<file path="config.mk">
export PLATFORM = asap7
export DESIGN_NAME = sync_frame_tx
export DESIGN_NICKNAME = d
export VERILOG_FILES = /design/src/rtl/sync_frame_tx.sv
export SDC_FILE = /design/constraint.sdc
export NUM_CORES = 1
export LEC_CHECK = 0
export BUFFER_PORTS_ARGS = -buffer_cell BUFx2_ASAP7_75t_R
export CORE_ASPECT_RATIO = 0.8
export CORE_MARGIN = 0.5
export CORE_UTILIZATION = 50
export CORNER = TC
export CTS_CLUSTER_DIAMETER = 15
export CTS_CLUSTER_SIZE = 24
export DETAILED_ROUTE_END_ITERATION = 7
export GPL_TIMING_DRIVEN = 0
export PLACE_DENSITY_LB_ADDON = 0.08
export SYNTH_ARGS = -nofsm -noshare
export SYNTH_HDL_FRONTEND = slang
export SYNTH_SLANG_ARGS = --single-unit
</file>
<file path="constraint.sdc">
# times in ps, capacitances in fF
create_clock -name clk -period 310 [get_ports clk]
set_clock_uncertainty 5 [all_clocks]
set_input_delay 31 -clock clk [delete_from_list [all_inputs] [get_ports clk]]
set_output_delay 31 -clock clk [all_outputs]
set_load 0.5 [all_outputs]
</file>
<file path="src/rtl/sync_frame_tx.sv">
`default_nettype none
// +----------------------------------------------------------------------------+
// | Module   : sync_frame_tx                                                    |
// | Brief    : Serial frame transmitter: sync word, latched payload, idle gap.  |
// | Revision : 1.0 - initial release                                            |
// +----------------------------------------------------------------------------+
module sync_frame_tx #(
    parameter int                SYNC_W    = 8,
    parameter logic [SYNC_W-1:0] SYNC_WORD = 8'b11001011,
    parameter int                DATA_W    = 8,
    parameter int                GAP_LEN   = 2,
    parameter logic              IDLE_BIT  = 1'b0
) (
    input  logic              clk,
    input  logic              rst,
    input  logic              start,
    input  logic [DATA_W-1:0] data_in,
    output logic              tx_bit,
    output logic              tx_valid,
    output logic              busy,
    output logic              done,
    output logic [1:0]        state
);

    localparam int c_FIELD_MAX = (SYNC_W > DATA_W) ? SYNC_W : DATA_W;
    // Widened only if the gap is longer than both fields.
    localparam int c_CNT_MAX   = (GAP_LEN > c_FIELD_MAX) ? GAP_LEN : c_FIELD_MAX;
    localparam int c_CNT_W     = $clog2(c_CNT_MAX) + 1;
    localparam int c_SH_W      = SYNC_W + DATA_W;

    localparam logic [c_CNT_W-1:0] c_CNT_ONE  = c_CNT_W'(1);
    localparam logic [c_CNT_W-1:0] c_SYNC_LST = c_CNT_W'(SYNC_W - 1);
    localparam logic [c_CNT_W-1:0] c_DATA_LST = c_CNT_W'(DATA_W - 1);
    localparam logic [c_CNT_W-1:0] c_GAP_LST  = c_CNT_W'((GAP_LEN > 0) ? GAP_LEN - 1 : 0);

    localparam logic [1:0] c_IDLE = 2'd0;
    localparam logic [1:0] c_SYNC = 2'd1;
    localparam logic [1:0] c_DATA = 2'd2;
    localparam logic [1:0] c_GAP  = 2'd3;

    logic [1:0]         r_state,  w_state_nx;
    logic [c_CNT_W-1:0] r_cnt,    w_cnt_nx;
    logic [c_SH_W-1:0]  r_shift,  w_shift_nx;
    logic               r_bit,    w_bit_nx;
    logic               r_valid,  w_valid_nx;
    logic               r_busy,   w_busy_nx;
    logic               r_done,   w_done_nx;
    logic [c_SH_W-1:0]  w_load;

    always_ff @(posedge clk) begin
        if (rst) begin
            r_state <= c_IDLE;
            r_cnt   <= '0;
            r_shift <= '0;
            r_bit   <= IDLE_BIT;
            r_valid <= 1'b0;
            r_busy  <= 1'b0;
            r_done  <= 1'b0;
        end else begin
            r_state <= w_state_nx;
            r_cnt   <= w_cnt_nx;
            r_shift <= w_shift_nx;
            r_bit   <= w_bit_nx;
            r_valid <= w_valid_nx;
            r_busy  <= w_busy_nx;
            r_done  <= w_done_nx;
        end
    end

    // Sync word and payload share one shifter; its MSB is always the next line bit.
    always_comb begin
        w_state_nx = r_state;
        w_cnt_nx   = r_cnt;
        w_shift_nx = r_shift;
        w_bit_nx   = IDLE_BIT;
        w_valid_nx = 1'b0;
        w_busy_nx  = 1'b0;
        w_done_nx  = 1'b0;
        w_load     = {SYNC_WORD, data_in};

        case (r_state)
            c_IDLE: begin
                w_cnt_nx = '0;
                if (start) begin
                    w_state_nx = c_SYNC;
                    w_cnt_nx   = c_SYNC_LST;
                    w_shift_nx = w_load << 1;
                    w_bit_nx   = w_load[c_SH_W-1];
                    w_valid_nx = 1'b1;
                    w_busy_nx  = 1'b1;
                end
            end

            c_SYNC, c_DATA: begin
                w_bit_nx   = r_shift[c_SH_W-1];
                w_shift_nx = r_shift << 1;
                w_valid_nx = 1'b1;
                w_busy_nx  = 1'b1;
                w_cnt_nx   = r_cnt - c_CNT_ONE;
                if (r_cnt == '0) begin
                    if (r_state == c_SYNC) begin
                        w_state_nx = c_DATA;
                        w_cnt_nx   = c_DATA_LST;
                    end else begin
                        // Frame complete: the done cycle is the first gap cycle.
                        w_shift_nx = r_shift;
                        w_bit_nx   = IDLE_BIT;
                        w_valid_nx = 1'b0;
                        w_done_nx  = 1'b1;
                        if (GAP_LEN > 0) begin
                            w_state_nx = c_GAP;
                            w_cnt_nx   = c_GAP_LST;
                            w_busy_nx  = 1'b1;
                        end else begin
                            w_state_nx = c_IDLE;
                            w_cnt_nx   = '0;
                            w_busy_nx  = 1'b0;
                        end
                    end
                end
            end

            c_GAP: begin
                w_busy_nx = 1'b1;
                w_cnt_nx  = r_cnt - c_CNT_ONE;
                if (r_cnt == '0) begin
                    w_state_nx = c_IDLE;
                    w_cnt_nx   = '0;
                    w_busy_nx  = 1'b0;
                end
            end

            default: begin
                w_state_nx = c_IDLE;
                w_cnt_nx   = '0;
            end
        endcase
    end

    assign tx_bit   = r_bit;
    assign tx_valid = r_valid;
    assign busy     = r_busy;
    assign done     = r_done;
    assign state    = r_state;

endmodule
`default_nettype wire

</file>
==> flow_metrics.py, run 1 <==
metrics = {
    "critical_path": {
        "cp.required_ps": 348,
        "worstPathArrival_ps": 289,
        "setup.worst_path.end": "tx_valid",
        "crit_path_start": "r_cnt[0]",
        "critPathCaptureType": "flop",
        "critical_path.startpoint_type": "flop",
        "slowest_stage_delay_on_critical_path_ps": 75,
        "rrSetupSlack_ps": 60,
        "regToRegEndpoint": "tx_valid",
        "worstRegToRegCells": 5,
        "critical_path_class": "flop to flop",
        "timing.rr.start": "r_cnt[0]",
        "critical_path.cell_chain": "AND4x2, OR3x2, NAND2x2, BUFx6f, AND2x2",
        "worst-path-max-fanout": 10,
        "critPathSlowestCell": "DFFHQNx1",
    },
    "sta": {
        "finalWorstPathRequiredPeriod_ps": 250,
        "setup_ws_ps": 59.7,
        "unrepaired_setup_endpoints_after_global_routing": "false",
        "finalSetupTns_ps": 0,
        "max_clock_freq_mhz": 4000,
        "slew_headroom_pct": 81.5,
        "post-route-period-util_pct": 80.7,
        "setup_viol": 0,
        "slew_viol_final": 0,
        "worstMarginPinSlew_ps": 59.1,
        "finalHoldViolCount": 0,
    },
    "die": {
        "die_height_um": 6.38,
        "placement_rows": 19,
        "floorplan.initialDensity_pct": 53.1,
        "floorplan.die_area_sq_um": 49.3,
        "core-area_sq_um": 34.1,
        "chipWidth_um": 7.72,
        "io_pins": 17,
    },
    "logic_synthesis": {
        "yosys_most_used_dff": "DFFHQNx1",
        "yosys-top-cells-area": "DFFHQNx1 40%, AO21x1 9.2%, AOI211x1 6.8%, AND3x1 5.3%, NOR2x1 3.4%",
        "syn_nets": 146,
        "ys_types": 29,
        "yosys.area.top_type_share_pct": 40.3,
        "mappedNetlistArea_sq_um": 18.1,
        "yosysSeqAreaShare_pct": 40.3,
        "synth_top_cell_by_area": "DFFHQNx1",
        "synth-warning-count": 1,
        "ys_seq_elements": 25,
        "asyncSetResetFlopFracSynth_pct": 0,
        "synth.avg_cell_area_sq_um": 0.134,
        "syn-instance-count": 135,
    },
    "placed_design": {
        "detailed_place_hpwl_um": 196,
        "buffer_ports.inserted": 16,
        "place_ws_ps": 62.6,
        "globalplace.congestion": 0.517,
    },
    "clock_tree": {
        "clock_tree.buffer_depth": 2,
        "clock_latency_ps": 50,
        "cts-buffers-inserted": 3,
        "cts.sinks": 25,
        "htree_num_levels": 1,
        "clock_tree.root_cell": "BUFx2",
        "cts_resized": 0,
        "tritoncts": "built",
        "clk_transition_reported_paths_ps": 42,
    },
    "pwr": {
        "seqPwrFrac_pct": 43.6,
        "power.leakage_nw": 17.0,
        "ir_worst_vdd_v": 0.00320,
        "relative_contribution_of_combinational_cells_to_total_power_pct": 39.6,
        "switching_share_pct": 32.0,
        "power.density_cell_area_mw_per_mm2": 14700,
        "power.clock.fraction_pct": 16.7,
        "internal-power_mw": 0.209,
        "power.switching_mw": 0.0981,
    },
    "routing": {
        "postRouteAntennaNets": 0,
        "drt_iter0_markers": 17,
        "routed_wl_um": 261,
        "vias_per_cell": 6.13,
        "drcViolationCount": 0,
        "dr.pass1.iters": 4,
        "avgRoutedWirePerCell_um": 1.35,
        "vias": 1189,
    },
    "global_route": {
        "grt_first_pass_wirelength_um": 448,
        "grt-ovfl-total": 0,
        "pin_count_of_the_biggest_net_entering_global_routing": 15,
        "grt_pass1_vias": 1116,
        "gr-usage-all-layers_pct": 7.00,
    },
    "job": {
        "maximum_capacitance_violations": 0,
    },
    "finish": {
        "antenna-diode-count": 0,
        "layout.nets": 168,
        "syn_to_final_growth_pct": 15.3,
        "drive_above_1_share_pct": 36.5,
    },
    "min_path": {
        "worst_hold_path.num_cells": 3,
        "hold_path.class": "primary input to flop",
    },
    "outcome": {
        "outcome": "finished clean",
    },
}
-- sequential cells by signal (all words and copies together) (netlist names) --
name and cells:
busy 1, tx_bit 1, state 2, done 1
r_cnt 4, r_shift 15, tx_valid 1
-- area by class of cell --
class                           instances  area, sq um
Inverter                               15        0.700
Clock buffer                            4        0.423
Fill cell                             177         13.2
Timing Repair Buffer                   17         1.24
Tap cell                               38         1.11
Multi-Input combinational cell         87         9.08
Sequential cell                        25         7.29
Buffer                                  8         1.01
-- worst min-delay path by stage --
stage,startpoint,end,slack [ps]
2_1_floorplan,rst,busy,27
3_3_place_gp,rst,busy,55
3_5_place_dp,rst,busy,55
4_1_cts,start,busy,6
5_1_grt,start,busy,5
6_report,start,busy,7
-- cell families (layout without fill, tap and decap cells) --
family	count (synthesis)	count (layout)	share of synthesized area, %
AOI/OAI and AO/OA	42	42	26.4
xor gates and xnor gates	3	3	2.66
buffers and inverters	23	44	9.44
DFF	25	25	40.3
and+or+nand+nor	42	42	21.2
-- power by group through the flow --
stage               Clock, mW  Combinational [mW]  Sequential (mW)
floorplan                   0               0.107            0.137
global placement            0               0.121            0.138
detailed placement          0               0.122            0.138
CTS                    0.0523               0.122            0.134
global route           0.0546               0.127            0.135
finish                 0.0513               0.122            0.134
-- per-layer routing --
metal | global-route usage (%) | wire length (um) | up-vias
M1 | - | - | 502
M2 | 17.7 | 116 | 629
M3 | 13.1 | 122 | 45
M4 | 2.42 | 15 | 13
M5 | 1.17 | 6 | 0
M6 | 0 | 0 | 0
M7 | 0 | 0 | -
-- cells in the final DEF (no fill, tap or decap), drive strengths merged --
cell / synthesis / layout
OA21: 4 / 4
DFFHQN: 25 / 25
AND4: 3 / 3
OR2: 5 / 5
AOI21: 2 / 2
OR3: 4 / 4
XOR2: 1 / 1
AOI211: 7 / 7
OA211: 5 / 5
OAI21: 3 / 3
NOR2: 7 / 7
XNOR2: 2 / 2
NAND2: 7 / 7
BUF: 8 / 29
AND2: 4 / 4
AO21: 20 / 20
OR4: 1 / 1
AOI221: 1 / 1
INV: 15 / 15
AND3: 11 / 11
-- cells in the mapped netlist, types with 4 or more instances --
cell type	count
DFFHQNx1	25
AO21x1	19
INVx1	13
AND3x1	11
AOI211x1	7
NOR2x1	7
NAND2x1	6
OA211x2	5
OR2x2	5
AND2x2	4
OA21x2	4
-- critical path, delay by kind of cell, from the launching register on --
kind / cells / cell delay (ps)
buffers and inverters: 1 / 29
DFF: 1 / 75
and+or+nand+nor: 4 / 132
-- what timing repair did --
| item | in CTS | in global routing |
|---|---|---|
| setup buffers | 0 | 0 |
| endpoints found under the hold margin | 1 | 0 |
| hold buffers | 1 | 0 |
-- stage by stage --
| stage | std cells | utilization (%) | hold slack (ps) | total power, mW | area (sq um) |
|---|---|---|---|---|---|
| finish | 194 | 61.2 | 6.53 | 0.307 | 20.8 |
| global placement | 189 | 59.7 | 55.0 | 0.259 | 20.4 |
| global route | 194 | 61.2 | 5.00 | 0.317 | 20.8 |
| CTS | 194 | 61.2 | 5.61 | 0.309 | 20.8 |
| floorplan | 135 | - | 27.3 | 0.244 | 18.1 |
| detailed placement | 189 | 59.7 | 55.0 | 0.260 | 20.4 |
Note: power is estimated with default switching activity, not from simulation.
==> run 2, diff against run 1 <==
==> constraint.sdc (replaced) <==
# times in ps, capacitances in fF
create_clock -name clk -period 260 [get_ports clk]
set_clock_uncertainty 5 [all_clocks]
set_input_delay 26 -clock clk [delete_from_list [all_inputs] [get_ports clk]]
set_output_delay 26 -clock clk [all_outputs]
set_load 0.5 [all_outputs]
==> flow_metrics.py, run 2 (synthesized netlist as in run 1, its figures left out) <==
metrics = {
    "outcome": {
        "outcome": "finished clean",
    },
    "clock_tree": {
        "clock_latency_ps": 50,
        "htree_num_levels": 1,
        "clk_transition_reported_paths_ps": 42,
        "tritoncts": "built",
        "cts-buffers-inserted": 3,
        "cts_setup_buffers": 0,
        "clock_tree.buffer_depth": 2,
        "cts.sinks": 25,
        "cts_resized": 0,
        "clock_tree.root_cell": "BUFx2",
    },
    "min_path": {
        "hold_path.class": "primary input to flop",
        "hold_start": "rst",
    },
    "die": {
        "placement_rows": 19,
        "io_pins": 17,
        "die_height_um": 6.38,
        "floorplan.die_area_sq_um": 49.3,
        "chipWidth_um": 7.72,
        "core-area_sq_um": 34.1,
        "floorplan.initialDensity_pct": 53.1,
    },
    "placed_design": {
        "placedInstanceArea_sq_um": 20.4,
        "place_ws_ps": 12.6,
        "detailed_place_hpwl_um": 196,
        "buffer_ports.inserted": 16,
        "globalplace.congestion": 0.517,
    },
    "global_route": {
        "grt_pass1_vias": 1116,
        "gr-usage-all-layers_pct": 7.00,
        "pin_count_of_the_biggest_net_entering_global_routing": 15,
        "grt-ovfl-total": 0,
        "grt_first_pass_wirelength_um": 448,
    },
    "sta": {
        "setup_ws_ps": 9.59,
        "finalSetupTns_ps": 0,
        "finalWorstPathRequiredPeriod_ps": 250,
        "max_clock_freq_mhz": 3990,
        "setup_viol": 0,
        "slew_headroom_pct": 81.5,
        "finalHoldViolCount": 0,
        "post-route-period-util_pct": 96.3,
        "slew_viol_final": 0,
        "unrepaired_setup_endpoints_after_global_routing": "false",
        "worstMarginPinSlew_ps": 59.4,
        "holdWs_ps": 3.89,
    },
    "critical_path": {
        "critical_path.startpoint_type": "flop",
        "crit_path_start": "r_cnt[0]",
        "timing.rr.start": "r_cnt[0]",
        "critical_path_class": "flop to flop",
        "worst-path-max-fanout": 10,
        "cp.required_ps": 298,
        "critPathCaptureType": "flop",
        "worstPathArrival_ps": 289,
    },
    "finish": {
        "design_area_sq_um": 20.9,
        "layout.nets": 169,
        "most_common_library_cell_in_the_layout_ignoring_fill_and_taps": "DFFHQNx1",
        "syn_to_final_growth_pct": 15.7,
        "top_register": "r_shift",
        "antenna-diode-count": 0,
        "largest_reg_flops": 15,
        "utilization_pct": 61.4,
        "commonest_cells_after_routing_fill_and_taps_aside": "25 x DFFHQNx1, 24 x BUFx2, 19 x AO21x1, 13 x INVx1, 11 x AND3x1",
        "drive_above_1_share_pct": 36.9,
    },
    "pwr": {
        "internal-power_mw": 0.249,
        "power.clock.fraction_pct": 16.7,
        "power.leakage_nw": 17.1,
        "switching_share_pct": 32.0,
        "power.switching_mw": 0.117,
        "power.density_cell_area_mw_per_mm2": 17500,
        "seqPwrFrac_pct": 43.5,
        "relative_contribution_of_combinational_cells_to_total_power_pct": 39.7,
        "ir_worst_vdd_v": 0.00383,
    },
    "routing": {
        "routed_wl_um": 265,
        "vias_per_cell": 6.15,
        "drt_iter0_markers": 13,
        "drcViolationCount": 0,
        "postRouteAntennaNets": 0,
        "vias": 1200,
        "dr.pass1.iters": 4,
        "avgRoutedWirePerCell_um": 1.36,
    },
    "job": {
        "maximum_capacitance_violations": 0,
    },
}
run 2: changes by cell type in the layout (fill, tap and decap cells not counted):
cell   before  now
BUFx2      23   24
run 2: repair_timing:
item,in CTS,in global routing
hold buffers,1,1
endpoints found under the hold margin,2,1
endpoints found under the setup margin,0,0
run 2: metrics by stage:
| step | total power, mW | instances |
|---|---|---|
| floorplan | 0.291 | 135 |
| global placement | 0.309 | 189 |
| detailed placement | 0.310 | 189 |
| CTS | 0.368 | 194 |
| global route | 0.378 | 195 |
| finish | 0.367 | 195 |
run 2: final timing paths:
path	to	slack, ps	cells past startpoint
worst min register to register	r_shift[13]	59	2
worst max register to register	tx_valid	10	5
worst max-delay path	tx_valid	10	5
worst min-delay path	busy	4	3
run 2: layer usage:
layer	GRT usage (%)	vias to the layer above	wire (um)
M5	1.17	0	6
M3	13.1	41	126
M4	2.42	13	14
M6	0	0	0
M7	0	-	0
M1	-	504	-
M2	17.7	642	117
run 2: power groups by stage:
stage / Clock (mW) / Combinational (mW) / Sequential (mW)
final: 0.0613 / 0.146 / 0.160
after floorplan: 0 / 0.127 / 0.164
after CTS: 0.0623 / 0.146 / 0.160
after global placement: 0 / 0.144 / 0.165
after global routing: 0.0651 / 0.152 / 0.161
after detailed placement: 0 / 0.145 / 0.165
run 2: cell type report:
class / count / area (sq um)
Multi-Input combinational cell: 87 / 9.08
Sequential cell: 25 / 7.29
Timing Repair Buffer: 18 / 1.31
Inverter: 15 / 0.700
Buffer: 8 / 1.01
Clock buffer: 4 / 0.423
Tap cell: 38 / 1.11
Fill cell: 176 / 13.2
run 2: worst max-delay path: stages, from the launching register on:
cell and delay (ps):
DFFHQNx1 75, AND4x2 34, OR3x2 50, NAND2x2 27
BUFx6f 29, AND2x2 22
==> run 3, diff against run 2 <==
--- a/config.mk
+++ b/config.mk
@@ -10,10 +10,11 @@
 export CORE_MARGIN = 0.5
 export CORE_UTILIZATION = 50
 export CORNER = TC
-export CTS_CLUSTER_DIAMETER = 15
+export CTS_CLUSTER_DIAMETER = 25
 export CTS_CLUSTER_SIZE = 24
 export DETAILED_ROUTE_END_ITERATION = 7
 export GPL_TIMING_DRIVEN = 0
+export MAX_ROUTING_LAYER = M5
 export PLACE_DENSITY_LB_ADDON = 0.08
 export SYNTH_ARGS = -nofsm -noshare
 export SYNTH_HDL_FRONTEND = slang
==> flow_metrics.py, run 3 (synthesized netlist as in run 1, its figures left out) <==
metrics = {
    "sta": {
        "setup_ws_ps": 9.93,
        "setup_viol": 0,
        "finalSetupTns_ps": 0,
        "post-route-period-util_pct": 96.2,
        "max_clock_freq_mhz": 4000,
        "finalHoldViolCount": 0,
        "worstMarginPinSlew_ps": 59.3,
        "unrepaired_setup_endpoints_after_global_routing": "false",
        "finalWorstPathRequiredPeriod_ps": 250,
        "slew_viol_final": 0,
        "slew_headroom_pct": 81.5,
    },
    "die": {
        "placement_rows": 19,
        "die_height_um": 6.38,
        "floorplan.initialDensity_pct": 53.1,
        "io_pins": 17,
        "core-area_sq_um": 34.1,
        "floorplan.die_area_sq_um": 49.3,
        "chipWidth_um": 7.72,
    },
    "critical_path": {
        "worstPathArrival_ps": 288,
        "crit_path_start": "r_cnt[0]",
        "cp.required_ps": 298,
        "setup.worst_path.end": "tx_valid",
        "worstRegToRegCells": 5,
        "timing.rr.start": "r_cnt[0]",
        "critical_path.startpoint_type": "flop",
        "rrSetupSlack_ps": 10,
        "worst-path-max-fanout": 10,
        "regToRegEndpoint": "tx_valid",
        "critical_path_class": "flop to flop",
        "critPathCaptureType": "flop",
    },
    "clock_tree": {
        "cts_setup_buffers": 0,
        "cts.sinks": 25,
        "cts_resized": 0,
        "clk_transition_reported_paths_ps": 42,
        "clock_tree.buffer_depth": 2,
        "cts-buffers-inserted": 3,
        "clock_tree.root_cell": "BUFx2",
        "tritoncts": "built",
        "htree_num_levels": 1,
        "clock_latency_ps": 50,
    },
    "finish": {
        "drive_above_1_share_pct": 36.5,
        "top_register": "r_shift",
        "antenna-diode-count": 0,
        "syn_to_final_growth_pct": 15.3,
        "most_common_library_cell_in_the_layout_ignoring_fill_and_taps": "DFFHQNx1",
        "design_area_sq_um": 20.8,
        "commonest_cells_after_routing_fill_and_taps_aside": "25 x DFFHQNx1, 23 x BUFx2, 19 x AO21x1, 13 x INVx1, 11 x AND3x1",
        "layout.nets": 168,
        "largest_reg_flops": 15,
    },
    "placed_design": {
        "place_ws_ps": 12.5,
        "placedInstanceArea_sq_um": 20.4,
        "buffer_ports.inserted": 16,
        "globalplace.congestion": 0.508,
        "detailed_place_hpwl_um": 196,
    },
    "pwr": {
        "seqPwrFrac_pct": 43.7,
        "ir_worst_vdd_v": 0.00382,
        "power.clock.fraction_pct": 16.7,
        "power.density_cell_area_mw_per_mm2": 17500,
        "power.switching_mw": 0.117,
        "switching_share_pct": 31.9,
        "relative_contribution_of_combinational_cells_to_total_power_pct": 39.6,
        "internal-power_mw": 0.249,
        "power.leakage_nw": 17.0,
    },
    "routing": {
        "routed_wl_um": 261,
        "postRouteAntennaNets": 0,
        "dr.pass1.iters": 4,
        "vias": 1172,
        "drt_iter0_markers": 18,
        "vias_per_cell": 6.04,
        "drcViolationCount": 0,
        "avgRoutedWirePerCell_um": 1.35,
    },
    "global_route": {
        "gr-usage-all-layers_pct": 9.15,
        "grt_pass1_vias": 1117,
        "grt_first_pass_wirelength_um": 448,
        "pin_count_of_the_biggest_net_entering_global_routing": 15,
        "grt-ovfl-total": 0,
    },
    "job": {
        "maximum_capacitance_violations": 0,
    },
    "outcome": {
        "outcome": "finished clean",
    },
    "min_path": {
        "hold_path.class": "primary input to flop",
    },
}
==> run 3: layout make-up <==
cell class	count	area, sq um
sequential	25	7.29
fill	177	13.2
timing repair buffer	17	1.24
buffer	8	1.01
tap	38	1.11
inverter	15	0.700
multi-input combinational	87	9.08
clock buffer	4	0.423
==> run 3: power by group through the flow <==
stage / Combinational, mW / Clock (mW) / Sequential [mW]
after floorplan: 0.127 / 0 / 0.164
after global placement: 0.144 / 0 / 0.165
after detailed placement: 0.145 / 0 / 0.165
after CTS: 0.146 / 0.0623 / 0.160
after global routing: 0.152 / 0.0651 / 0.161
final: 0.145 / 0.0612 / 0.160
==> run 3: worst max-delay path, cell delays in order, from the launching register on <==
cell	delay (ps)
DFFHQNx1	75
AND4x2	33
OR3x2	49
NAND2x2	27
BUFx6f	29
AND2x2	22
==> run 3: metal layers <==
layer	up-vias	GRT usage, %	wire length [um]
M1	502	-	-
M2	611	17.7	114
M3	46	12.7	121
M4	13	2.42	15
M5	0	1.71	8
M6	0	-	0
M7	-	-	0
==> run 3: worst min path at each step <==
stage               cells past startpoint  endpoint  startpoint  slack [ps]
floorplan                               1      busy         rst          22
global placement                        2      busy         rst          50
detailed placement                      2      busy         rst          50
CTS                                     3      busy       start         0.6
global route                            3      busy       start        0.09
finish                                  3      busy       start           2
==> run 3: timing repair <==
action / 4_1_cts / 5_1_grt
setup endpoints to repair: 0 / 0
hold buffers: 1 / 0
endpoints found under the hold margin: 2 / 0
==> run 3: metrics by stage <==
| stage | hold WS [ps] | cells | total power [mW] | util (%) |
|---|---|---|---|---|
| floorplan | 22.3 | 135 | 0.291 | - |
| global placement | 50.0 | 189 | 0.309 | 59.7 |
| detailed placement | 50.0 | 189 | 0.310 | 59.7 |
| CTS | 0.605 | 194 | 0.368 | 61.2 |
| global route | 0.0850 | 194 | 0.378 | 61.2 |
| finish | 1.89 | 194 | 0.366 | 61.2 |
